==> src/rtl/i2s_tx.sv <==
// I2S (Philips format) transmitter: a 32-bit frame FIFO feeds a serializer whose bit
// clock is divided down from WB_CLK. Left word in [31:16], right in [15:0], MSB first.
module i2s_tx #(
   parameter int unsigned CLK_DIV_HALF = 4,
   parameter int unsigned FIFO_DEPTH   = 4
) (
   input  logic        WB_CLK,
   input  logic        WB_RST_n,
   input  logic        Enable_i,
   input  logic [31:0] Smp_Data_i,
   input  logic        Smp_Valid_i,
   output logic        Smp_Ready_o,
   output logic [4:0]  FIFO_Level_o,
   input  logic        Underrun_Clr_i,
   output logic        Underrun_o,
   output logic        Frame_Done_o,
   output logic        I2S_CLK_o,
   output logic        I2S_WS_CLK_o,
   output logic        I2S_DOUT_o,
   output logic        Dbg_State_o
);

   localparam int          PW       = (FIFO_DEPTH > 2) ? $clog2(FIFO_DEPTH) : 1;
   localparam logic [PW-1:0] PTR_ONE = PW'(1);
   localparam logic [7:0]  DIV_LAST = 8'(CLK_DIV_HALF - 1);
   localparam logic [4:0]  DEPTH5   = 5'(FIFO_DEPTH);

   typedef enum logic {
      IDLE = 1'b0,
      RUN  = 1'b1
   } state_t;

   state_t state_q, state_d;

   logic [31:0]   mem [FIFO_DEPTH];
   logic [PW-1:0] wr_ptr, rd_ptr;
   logic [4:0]    level;
   logic [7:0]    div_cnt;
   logic [4:0]    slot;
   logic [31:0]   shifter;

   logic          push, pop, running, div_wrap, fall_tick, load;
   logic [4:0]    slot_nxt;
   logic [31:0]   shift_nxt;

   // Sample handshake: a frame is taken on every WB_CLK edge where Smp_Valid_i and
   // Smp_Ready_o are both high; Smp_Ready_o depends only on the FIFO level.
   assign Smp_Ready_o  = (level < DEPTH5);
   assign FIFO_Level_o = level;
   assign Dbg_State_o  = (state_q == RUN);

   always_ff @(posedge WB_CLK or negedge WB_RST_n) begin
      if (!WB_RST_n) begin
         state_q <= IDLE;
      end else begin
         state_q <= state_d;
      end
   end

   always_comb begin
      state_d   = state_q;
      running   = 1'b0;
      div_wrap  = 1'b0;
      fall_tick = 1'b0;
      load      = 1'b0;
      pop       = 1'b0;
      push      = 1'b0;
      slot_nxt  = slot + 5'd1;
      shift_nxt = shifter;

      case (state_q)
         IDLE:    if (Enable_i)  state_d = RUN;
         RUN:     if (!Enable_i) state_d = IDLE;
         default: state_d = IDLE;
      endcase

      // Dropping Enable_i in RUN stops the serializer at this edge, so no tick fires.
      running   = (state_q == RUN) && Enable_i;
      div_wrap  = running && (div_cnt == DIV_LAST);
      fall_tick = div_wrap && I2S_CLK_o;
      load      = fall_tick && (slot == 5'd31);
      // Occupancy before this edge decides the load, so a same-cycle push cannot feed it.
      pop       = load && (level != 5'd0);
      push      = Smp_Valid_i && Smp_Ready_o;

      if (load) begin
         shift_nxt = pop ? mem[rd_ptr] : 32'h0;
      end
   end

   always_ff @(posedge WB_CLK) begin
      if (push) begin
         mem[wr_ptr] <= Smp_Data_i;
      end
   end

   always_ff @(posedge WB_CLK or negedge WB_RST_n) begin
      if (!WB_RST_n) begin
         wr_ptr <= '0;
         rd_ptr <= '0;
         level  <= '0;
      end else begin
         if (push) wr_ptr <= wr_ptr + PTR_ONE;
         if (pop)  rd_ptr <= rd_ptr + PTR_ONE;
         case ({push, pop})
            2'b10:   level <= level + 5'd1;
            2'b01:   level <= level - 5'd1;
            default: level <= level;
         endcase
      end
   end

   always_ff @(posedge WB_CLK or negedge WB_RST_n) begin
      if (!WB_RST_n) begin
         div_cnt      <= 8'd0;
         slot         <= 5'd31;
         shifter      <= 32'h0;
         I2S_CLK_o    <= 1'b0;
         I2S_WS_CLK_o <= 1'b0;
         I2S_DOUT_o   <= 1'b0;
         Frame_Done_o <= 1'b0;
         Underrun_o   <= 1'b0;
      end else begin
         Frame_Done_o <= load;

         if (!running) begin
            div_cnt      <= 8'd0;
            slot         <= 5'd31;
            I2S_CLK_o    <= 1'b0;
            I2S_WS_CLK_o <= 1'b0;
            I2S_DOUT_o   <= 1'b0;
         end else begin
            if (div_wrap) begin
               div_cnt   <= 8'd0;
               I2S_CLK_o <= ~I2S_CLK_o;
            end else begin
               div_cnt <= div_cnt + 8'd1;
            end
            // WS leads data by one bit: it flips on slot 15/31, data word changes on 16/0.
            if (fall_tick) begin
               slot         <= slot_nxt;
               shifter      <= shift_nxt;
               I2S_WS_CLK_o <= (slot_nxt >= 5'd15) && (slot_nxt <= 5'd30);
               I2S_DOUT_o   <= shift_nxt[5'd31 - slot_nxt];
            end
         end

         if (load && !pop) begin
            Underrun_o <= 1'b1;
         end else if (Underrun_Clr_i) begin
            Underrun_o <= 1'b0;
         end
      end
   end

endmodule
==> config.mk <==
export PLATFORM = ihp-sg13g2
export DESIGN_NAME = i2s_tx
export DESIGN_NICKNAME = d
export VERILOG_FILES = /design/src/rtl/i2s_tx.sv
export SDC_FILE = /design/constraint.sdc
export NUM_CORES = 1
export LEC_CHECK = 0
export ABC_AREA = 1
export BUFFER_PORTS_ARGS = -buffer_cell sg13g2_buf_2
export CAP_MARGIN = 10
export CORE_MARGIN = 22
export CORE_UTILIZATION = 51
export DETAILED_ROUTE_END_ITERATION = 10
export HOLD_SLACK_MARGIN = 0.12
export PLACE_DENSITY = 0.71
export REMOVE_ABC_BUFFERS = 1
export SETUP_SLACK_MARGIN = 0.05
export SYNTH_ARGS = -nofsm -noshare
export SYNTH_HDL_FRONTEND = slang
export SYNTH_SLANG_ARGS = --single-unit
==> constraint.sdc <==
create_clock -name WB_CLK -period 2.12 [get_ports WB_CLK]
set_input_delay 0.106 -clock WB_CLK [delete_from_list [all_inputs] [get_ports WB_CLK]]
set_output_delay 0.106 -clock WB_CLK [all_outputs]
set_load 0.01 [all_outputs]
==> flow_summary.toml, run 1 <==
[timing]
finClkSkew_ps = 7.76
fin_crit_sh_pct = 89.9
worst_pin_slew_ps = 309
max-slew-margin-rel_pct = 87.7
grt_setup_unrepaired = "true"
maxSlewViolCount = 0
drv_fanout = 1
setup-violations-final = 0
final.min_clock_period_ps = 1910
clock.fmax_ghz = 0.525
hold_viol = 0

[cts]
cts_tree = "built"
cts.path.max_buffers = 3
htreeDepth = 5
cts-root-buf = "buf_8"
cts_buffers = 49
cts_sinks = 188
clk_pin_slew_worst_paths_ps = 30
clk_latency_ps = 380

[flow_run]
cap_violations = 0

[pwr]
power.density_mw_per_mm2 = 578
leakage_nw = 790
irDropWorstVdd_v = 0.0369
power_w = 0.0115

[setup_path]
reg2regPathDepth = 17
critical-path-top-delay-family = "simple AND/OR/NAND/NOR gates"
cp_max_fo = 8
start_kind = "flop"
worst-path-buf-inv = 2
crit_top_cell = "nand2_1"
cp.depth = 17
cp-end-kind = "flop"
required_ps = 2380
crit_chain = "nor2_2 > nand3_1 > nor2_2 > nand2_2 > nor2b_2 > buf_8 > buf_1 > nand2_1 > o21ai_1 > nand2_1 > nand2_1 > nor2_1 > nor2_1 > nor2_1 > nand2b_1 > nand2_1 > nand3_1"
crit_arrival_ps = 2160
crit_path_top_delay_cell = "dfrbpq_1"
worst-setup-path-type = "flop to flop"
critPathMaxStageDelay_ps = 210

[final_layout]
num_antenna_cells = 0
fin_area_sq_mm = 0.0198
final_cells = 1342
final_net_count = 1377
layout-drive-gt1-share_pct = 8.94
area_delta_synth_final_pct = 24.0
seq_area_sq_mm = 0.00921
multi_input_area_sq_mm = 0.00587
fill_cells = 1602

[floorplanning]
dieArea_sq_mm = 0.0489
io_pins = 49
fp.coreArea_sq_mm = 0.0307
dieHeight_um = 221
die_x_um = 221
taps = 0
start_util_pct = 52.1
rows = 46

[synthesis]
synth_comb_area_leader = "simple AND/OR/NAND/NOR gates"
netlist_area_sq_mm = 0.0160
ys_ff_latch = 188
synthFlopType = "dfrbpq_1"
yosysUniqueCellTypes = 28
syn_avg_cell_area_sq_um = 15.5
synth_top_area_share_pct = 57.6
synthTopCellsByArea = "dfrbpq_1 58%, nand2_1 14%, o21ai_1 9.7%"
yosys.area.top_type = "dfrbpq_1"
ys_warn_count = 1
synthMuxAreaShare_pct = 0.113
synth_simple_gate_area_share_pct = 20.3
synth-compound-area-share_pct = 15.2
synthXorXnorAreaFrac_pct = 1.09
syn-instance-count = 1032
seq_area_frac_synth_pct = 57.6

[global_route]
grt_first_pass_wirelength_mm = 47.4
grt_use_total_pct = 8.20
grt_pass1_vias = 7622
antenna_found_initial = 0
grt_overflow = 0
grt_max_degree = 17

[placement]
dpl.hpwl_mm = 21.7
place.gp.congestion = 0.495
place_area_sq_mm = 0.0177
port_buffers = 48
dp_cells = 1250

[drt]
dr_wl_metal3_mm = 13.0
viasPerCell = 5.54
postRouteAntennaNets = 0
via_count = 7432
wire_per_inst_um = 21.8
wl_metal2_mm = 15.5
route.metal4.wl_um = 777
wl_mm = 29.3
drt_first_pass_iters = 4
route.detailed.drc = 0
drt_iter0_drc = 349

[run_status]
violations = "fanout limit"
status = "complete, but fails checks"

[worst_hold_path]
holdPathStages = 2
hold_path.class = "input pin to flop"
cell usage in the layout, fill, tap and decap left out, drive strengths merged, types with 12 or more instances in the layout:
cell / instances
o21ai: 171
inv: 84
nor2: 52
nand4: 12
nand3: 13
nand2: 315
a22oi: 13
dlygate4sd3: 36
tiehi: 128
buf: 204
a21oi: 80
dfrbpq: 188
where the power goes:
group | switching (W) | total [W] | internal (W)
registers | 0.000414 | 0.00686 | 0.00644
logic | 0.000674 | 0.00126 | 0.000588
clock network | 0.00110 | 0.00334 | 0.00224
total | 0.00219 | 0.0115 | 0.00928
cell type report:
type / instances / area share [%]
Multi-Input combinational cell: 702 / 29.6
Clock buffer: 49 / 7.58
Inverter: 80 / 2.20
Timing Repair Buffer: 191 / 9.41
Sequential cell: 188 / 46.4
Clock inverter: 4 / 0.110
Tie cell: 128 / 4.68
registers in the layout, summed over array words and instances, names as in the netlist:
register,count
mem,128
I2S_DOUT_o,1
div_cnt,8
Dbg_State_o,1
FIFO_Level_o,5
wr_ptr,2
slot,5
I2S_WS_CLK_o,1
Frame_Done_o,1
rd_ptr,2
shifter,32
I2S_CLK_o,1
Underrun_o,1
worst reg2reg max path, delay by kind of cell, from the launching register on:
kind	cells	stage delay, ps
simple gates	14	1240
buf+inv	2	260
compound gates	1	70
flops	1	210
synthesized netlist by cell type, types with 9 or more instances:
cell type,n
nand3_1,13
o21ai_1,171
a21oi_1,80
nand4_1,12
nand2_1,313
nor2_1,48
inv_1,79
xnor2_1,9
nor3_1,9
dfrbpq_1,188
a22oi_1,13
buf_1,52
path summary, 6_finish.rpt:
| kind | startpoint | end | slack, ps |
|---|---|---|---|
| setup / recovery | slot[0] | I2S_DOUT_o | 210 |
| hold / removal | Enable_i | Dbg_State_o | 200 |
| setup reg to reg | slot[0] | I2S_DOUT_o | 210 |
| hold reg to reg | div_cnt[0] | div_cnt[0] | 270 |
| max in group asynchronous | WB_RST_n | shifter[4] | 1090 |
| min in group asynchronous | WB_RST_n | shifter[11] | 330 |
per-layer routing:
layer,up-vias,part of all wire [%],global-route usage (%)
Metal1,3996,-,-
Metal3,126,44,12.9
Metal2,3310,53,20.7
Metal5,-,0,0
Metal4,0,2.7,0.0821
what timing repair did:
item                                    4_1_cts  5_1_grt
endpoints found under the hold margin       143        0
setup buffers                                 0        3
gates resized for setup                       0        1
hold buffers                                 36        0
endpoints found under the setup margin        0       15
per-stage QoR:
| step | hold slack (ps) | utilization [%] | TNS, ps | worst slack [ps] |
|---|---|---|---|---|
| final | 204 | 64.6 | 0 | 214 |
| after global routing | 181 | 64.6 | 0 | 28.8 |
| after CTS | 202 | 64.5 | 0 | 158 |
| after detailed placement | 205 | 57.6 | 0 | 209 |
| after global placement | 205 | 57.6 | 0 | 312 |
| after floorplan | 138 | - | -1110 | -330 |
cells by family after synthesis:
logic type | count (synthesis)
compound gates | 265
xor+xnor | 12
buf+inv | 141
flops | 188
mux | 1
other cells | 1
simple gates | 424
No activity file was read; power rests on OpenSTA's default activity.
==> run 2: changes to the inputs <==
--- a/config.mk
+++ b/config.mk
@@ -12,7 +12,7 @@
 export CORE_UTILIZATION = 51
 export DETAILED_ROUTE_END_ITERATION = 10
 export HOLD_SLACK_MARGIN = 0.12
-export PLACE_DENSITY = 0.71
+export PLACE_DENSITY = 0.74
 export REMOVE_ABC_BUFFERS = 1
 export SETUP_SLACK_MARGIN = 0.05
 export SYNTH_ARGS = -nofsm -noshare
==> constraint.sdc (replaced) <==
create_clock -name WB_CLK -period 1.56 [get_ports WB_CLK]
set_input_delay 0.078 -clock WB_CLK [delete_from_list [all_inputs] [get_ports WB_CLK]]
set_output_delay 0.078 -clock WB_CLK [all_outputs]
set_load 0.01 [all_outputs]
==> run 2 against run 1 <==
  * The flow finishes with violations (fanout limit, setup timing)
  * Cell area increased by 3.4%
  * Sequential share of layout area decreased by 1.5 points
  * Sequential power increased by 35%
  * Cell count increased by 3.9%
  * Combinational power increased by 40%
  * Critical path type unchanged
  * Critical endpoint unchanged
  * Largest cell class unchanged
==> flow_summary.toml, run 2 (synthesis gave the netlist of run 1 again) <==
[floorplanning]
io_pins = 49
dieHeight_um = 221
dieArea_sq_mm = 0.0489
rows = 46
start_util_pct = 52.1
fp.coreArea_sq_mm = 0.0307
die_x_um = 221
taps = 0

[timing]
grt_setup_unrepaired = "true"
finClkSkew_ps = 5.44
hold_viol = 0
clock.fmax_ghz = 0.630
setup-violations-final = 2
worst_pin_slew_ps = 317
maxSlewViolCount = 0
max-slew-margin-rel_pct = 87.3
drv_fanout = 1
final.min_clock_period_ps = 1590
fin_crit_sh_pct = 102
fin_ws_ps = -27.6

[global_route]
grt_use_total_pct = 8.24
grt_first_pass_wirelength_mm = 47.3
grt_max_degree = 17
grt_pass1_vias = 7781
antenna_found_initial = 0
grt_overflow = 0

[setup_path]
critical-path-top-delay-family = "simple AND/OR/NAND/NOR gates"
crit_path_top_delay_cell = "dfrbpq_2"
crit_arrival_ps = 1840
worst-path-buf-inv = 2
crit_top_cell = "nand2_1"
crit_chain = "nor2_2 > nand3_1 > nor3_2 > nand2_2 > nor2b_2 > buf_8 > buf_2 > nand2_1 > a21oi_1 > nor2_1 > nand2_1 > nand2_1 > a21oi_1 > nand2_1 > nand3_1"
cp-startpoint = "div_cnt[6]"
worst-setup-path-type = "flop to flop"
r2r_start = "div_cnt[6]"
cp_max_fo = 8
start_kind = "flop"
critPathMaxStageDelay_ps = 190
required_ps = 1810
r2r_slack_ps = -30
cp-end-kind = "flop"

[cts]
cts_tree = "built"
cts.path.max_buffers = 3
cts_buffers = 49
clk_latency_ps = 370
cts-root-buf = "buf_8"
cts_sinks = 188
htreeDepth = 5
clk_pin_slew_worst_paths_ps = 30

[flow_run]
cap_violations = 0

[pwr]
p_sw_w = 0.00297
irDropWorstVdd_v = 0.0643
cell_internal_pwr_w = 0.0126
power.density_mw_per_mm2 = 761
p_sw_share_pct = 19.0
p_clk_share_pct = 29.1
comb_power_share_pct = 11.4
leakage_nw = 765
seq_power_share_pct = 59.5
power_w = 0.0156

[drt]
wl_metal2_mm = 16.1
route.detailed.drc = 0
viasPerCell = 5.47
dr_wl_metal3_mm = 13.3
wl_mm = 29.9
wire_per_inst_um = 21.5
drt_iter0_drc = 327
drt_first_pass_iters = 4
route.metal4.wl_um = 507
postRouteAntennaNets = 0
via_count = 7621

[placement]
port_buffers = 48
place.gp.congestion = 0.499
dpl.hpwl_mm = 21.9
place_area_sq_mm = 0.0181

[final_layout]
final_cell_mix = "308 x nand2_1, 182 x dfrbpq_1, 171 x o21ai_1"
num_antenna_cells = 0
layout-drive-gt1-share_pct = 12.6
reg.largest.list = "mem: 128 flops, shifter: 32 flops, div_cnt: 8 flops"
final_common_cell = "nand2_1"
area_delta_synth_final_pct = 28.3
final_net_count = 1429
seq_area_sq_mm = 0.00922
largest_reg_flops = 128
regMostFlops = "mem"
fill_cells = 1541
final_util_pct = 66.8
fin_area_sq_mm = 0.0205
multi_input_area_sq_mm = 0.00593

[worst_hold_path]
hold_path.class = "input pin to flop"
hold_path.startpoint = "Enable_i"

[run_status]
status = "complete, but fails checks"
violations = "fanout limit, setup timing"
run 2: final timing paths:
check,endpoint,cells after the start
max,I2S_DOUT_o,15
min,Dbg_State_o,2
max reg2reg,I2S_DOUT_o,15
min reg2reg,mem[1][19],2
max in group asynchronous,shifter[25],4
min in group asynchronous,Underrun_o,2
run 2: worst register-to-register path, stage delays in order, from the launching register on:
cell and delay [ps]:
dfrbpq_2 190, nor2_2 80, nand3_1 150, nor3_2 130
nand2_2 100, nor2b_2 90, buf_8 110, buf_2 90
nand2_1 70, a21oi_1 110, nor2_1 70, nand2_1 40
nand2_1 50, a21oi_1 70, nand2_1 80, nand3_1 40
run 2: power groups by stage:
| stage | logic [W] | clock network [W] | registers (W) |
|---|---|---|---|
| floorplan | 0.00123 | 0 | 0.00919 |
| detailed placement | 0.00164 | 0 | 0.00935 |
| CTS | 0.00174 | 0.00458 | 0.00930 |
| finish | 0.00177 | 0.00454 | 0.00929 |
| global route | 0.00201 | 0.00479 | 0.00942 |
| global placement | 0.00157 | 0 | 0.00932 |
run 2: layer usage:
metal	share of wire, %	track usage [%]	up-vias
Metal1	-	-	4097
Metal2	54	20.1	3399
Metal3	44	13.5	120
Metal4	1.7	0.0456	5
Metal5	0.12	0	-
run 2: cell type report:
class | instances | area share (%)
Multi-Input combinational cell | 702 | 28.9
Sequential cell | 188 | 44.9
Timing Repair Buffer | 243 | 12.1
Inverter | 80 | 2.15
Tie cell | 128 | 4.53
Clock buffer | 49 | 7.33
Clock inverter | 4 | 0.106
run 2: metrics by stage:
stage               instances  hold WS, ps  setup TNS, ps  worst slack (ps)
floorplan                1098          110         -82420              -890
global placement         1278          177              0              42.3
detailed placement       1278          177          -31.4             -19.1
CTS                      1388          158              0              5.55
global route             1394          153           -560              -136
finish                   1394          178          -54.7             -27.6
run 2: timing repair:
| item | CTS | global route |
|---|---|---|
| gates resized for setup | 17 | 18 |
| endpoints found under the setup margin | 13 | 44 |
| endpoints found under the hold margin | 141 | 0 |
| setup buffers | 21 | 12 |
| pin swaps | 7 | 13 |
| hold buffers | 36 | 0 |
==> run 3: changes to the inputs <==
--- a/config.mk
+++ b/config.mk
@@ -10,6 +10,7 @@
 export CAP_MARGIN = 10
 export CORE_MARGIN = 22
 export CORE_UTILIZATION = 51
+export CTS_BUF_LIST = sg13g2_buf_16
 export DETAILED_ROUTE_END_ITERATION = 10
 export HOLD_SLACK_MARGIN = 0.12
 export PLACE_DENSITY = 0.74
==> run 3 against run 2 <==
  * The run still ends with fanout limit, setup timing unresolved
  * Combinational power about the same
  * Flip-flop and latch count unchanged
  * Die area unchanged
  * Sequential share of layout area decreased by 1.6 points
  * Core utilization increased by 2.5 points
  * Wire length increased by 1.5%
  * Largest cell class unchanged
  * Critical endpoint is now I2S_CLK_o
==> flow_summary.toml, run 3 (synthesis gave the netlist of run 1 again) <==
[global_route]
antenna_found_initial = 0
grt_overflow = 0
grt_max_degree = 17
grt_first_pass_wirelength_mm = 48.0
grt_use_total_pct = 8.32
grt_pass1_vias = 7808

[final_layout]
seq_area_sq_mm = 0.00922
final_cells = 1392
num_antenna_cells = 0
layout-drive-gt1-share_pct = 13.0
final_cell_mix = "303 x nand2_1, 185 x dfrbpq_1, 171 x o21ai_1"
final_util_pct = 69.3
reg.largest.list = "mem: 128 flops, shifter: 32 flops, div_cnt: 8 flops"
final_common_cell = "nand2_1"
area_delta_synth_final_pct = 33.0
final_net_count = 1427
multi_input_area_sq_mm = 0.00597
regMostFlops = "mem"
fill_cells = 1468
largest_reg_flops = 128

[floorplanning]
die_x_um = 221
io_pins = 49
start_util_pct = 52.1
dieArea_sq_mm = 0.0489
rows = 46
dieHeight_um = 221
fp.coreArea_sq_mm = 0.0307
taps = 0

[cts]
htreeDepth = 5
cts-root-buf = "buf_16"
cts_tree = "built"
cts_sinks = 188
clk_latency_ps = 290
clk_pin_slew_worst_paths_ps = 20
cts_buffers = 49
cts.path.max_buffers = 3

[placement]
dpl.hpwl_mm = 21.9
place.gp.congestion = 0.499
port_buffers = 48
dp_cells = 1278
dp_slack_ps = -19.1

[worst_hold_path]
hold_path.startpoint = "Enable_i"
holdPathStages = 6
min_to = "div_cnt[7]"
hold_path.class = "input pin to flop"

[drt]
drt_iter0_drc = 299
viasPerCell = 5.49
route.detailed.drc = 0
wire_per_inst_um = 21.8
wl_mm = 30.4
postRouteAntennaNets = 0
via_count = 7637
drt_first_pass_iters = 5

[timing]
max-slew-margin-rel_pct = 87.2
fin_setup_tns_ps = -90.1
setup-violations-final = 4
finClkSkew_ps = 6.87
worst_pin_slew_ps = 321
maxSlewViolCount = 0
drv_fanout = 1
final.min_clock_period_ps = 1610
clock.fmax_ghz = 0.623
grt_setup_unrepaired = "true"
hold_viol = 0
fin_crit_sh_pct = 103
fin_ws_ps = -45.8

[pwr]
power.density_mw_per_mm2 = 817
leakage_nw = 744
irDropWorstVdd_v = 0.0181

[flow_run]
cap_violations = 0

[setup_path]
crit_top_cell = "buf_1"
cp-end-kind = "flop"
critPathMaxStageDelay_ps = 190
cp_max_fo = 3
r2r_slack_ps = -50
r2r_start = "div_cnt[4]"
worst-setup-path-type = "flop to flop"
start_kind = "flop"
crit_path_top_delay_cell = "dfrbpq_2"
crit_chain = "nor2_2 > nand3_1 > buf_1 > buf_1 > buf_1 > buf_1 > buf_1 > buf_1 > buf_1 > buf_1 > buf_1 > buf_1 > buf_1 > buf_1 > buf_1 > nor2_2 > o21ai_1 > inv_1"
required_ps = 1730
r2r_end = "I2S_CLK_o"
crit_arrival_ps = 1780
reg2regPathDepth = 18

[run_status]
status = "complete, but fails checks"
violations = "fanout limit, setup timing"
-- run 3: timing repair --
item                                    CTS  global route
endpoints found under the setup margin   16            54
gates resized for setup                   6            37
setup buffers                            16            20
pin swaps                                 3            13
hold endpoints to repair                135             0
hold buffers                             36             0
-- run 3: final cells by class --
cell class	count	area share, %
clock inverter	4	0.102
multi-input combinational	702	28.0
clock buffer	49	10.4
sequential	188	43.3
timing repair buffer	241	11.7
tie	128	4.36
inverter	80	2.06
-- run 3: how the worst max path moves through the flow --
stage	startpoint	to	slack (ps)	cells after the start
floorplan	rd_ptr[1]	I2S_DOUT_o	-890	13
global placement	div_cnt[6]	I2S_DOUT_o	40	15
detailed placement	div_cnt[0]	I2S_DOUT_o	-20	17
CTS	div_cnt[6]	I2S_DOUT_o	10	16
global route	div_cnt[4]	I2S_CLK_o	-140	18
finish	div_cnt[4]	I2S_CLK_o	-50	18
-- run 3: where the power goes --
part           internal, W  switching, W  total [W]
logic             0.000833      0.000945    0.00178
clock network      0.00455       0.00175    0.00630
registers          0.00877      0.000540    0.00931
total               0.0142       0.00323     0.0174
-- run 3: metrics by stage --
stage | instance area (sq um) | total power, W | hold slack [ps]
after CTS | 21100 | 0.0174 | 126
after detailed placement | 18100 | 0.0110 | 177
after global routing | 21300 | 0.0180 | 165
after global placement | 18100 | 0.0109 | 177
after floorplan | 16400 | 0.0104 | 110
final | 21300 | 0.0174 | 172
-- run 3: per-layer routing --
| layer | wire length, um | up-vias | GRT usage, % |
|---|---|---|---|
| Metal5 | 1 | - | 0 |
| Metal4 | 746 | 2 | 0.155 |
| Metal3 | 13300 | 131 | 13.5 |
| Metal2 | 16400 | 3409 | 20.4 |
| Metal1 | - | 4095 | - |
-- run 3: critical path: cells and delay by family (launching register included) --
kind                   cells  cell delay, ps
buffers and inverters     14             920
DFF                        1             190
and+or+nand+nor            3             310
AOI/OAI and AO/OA          1              60
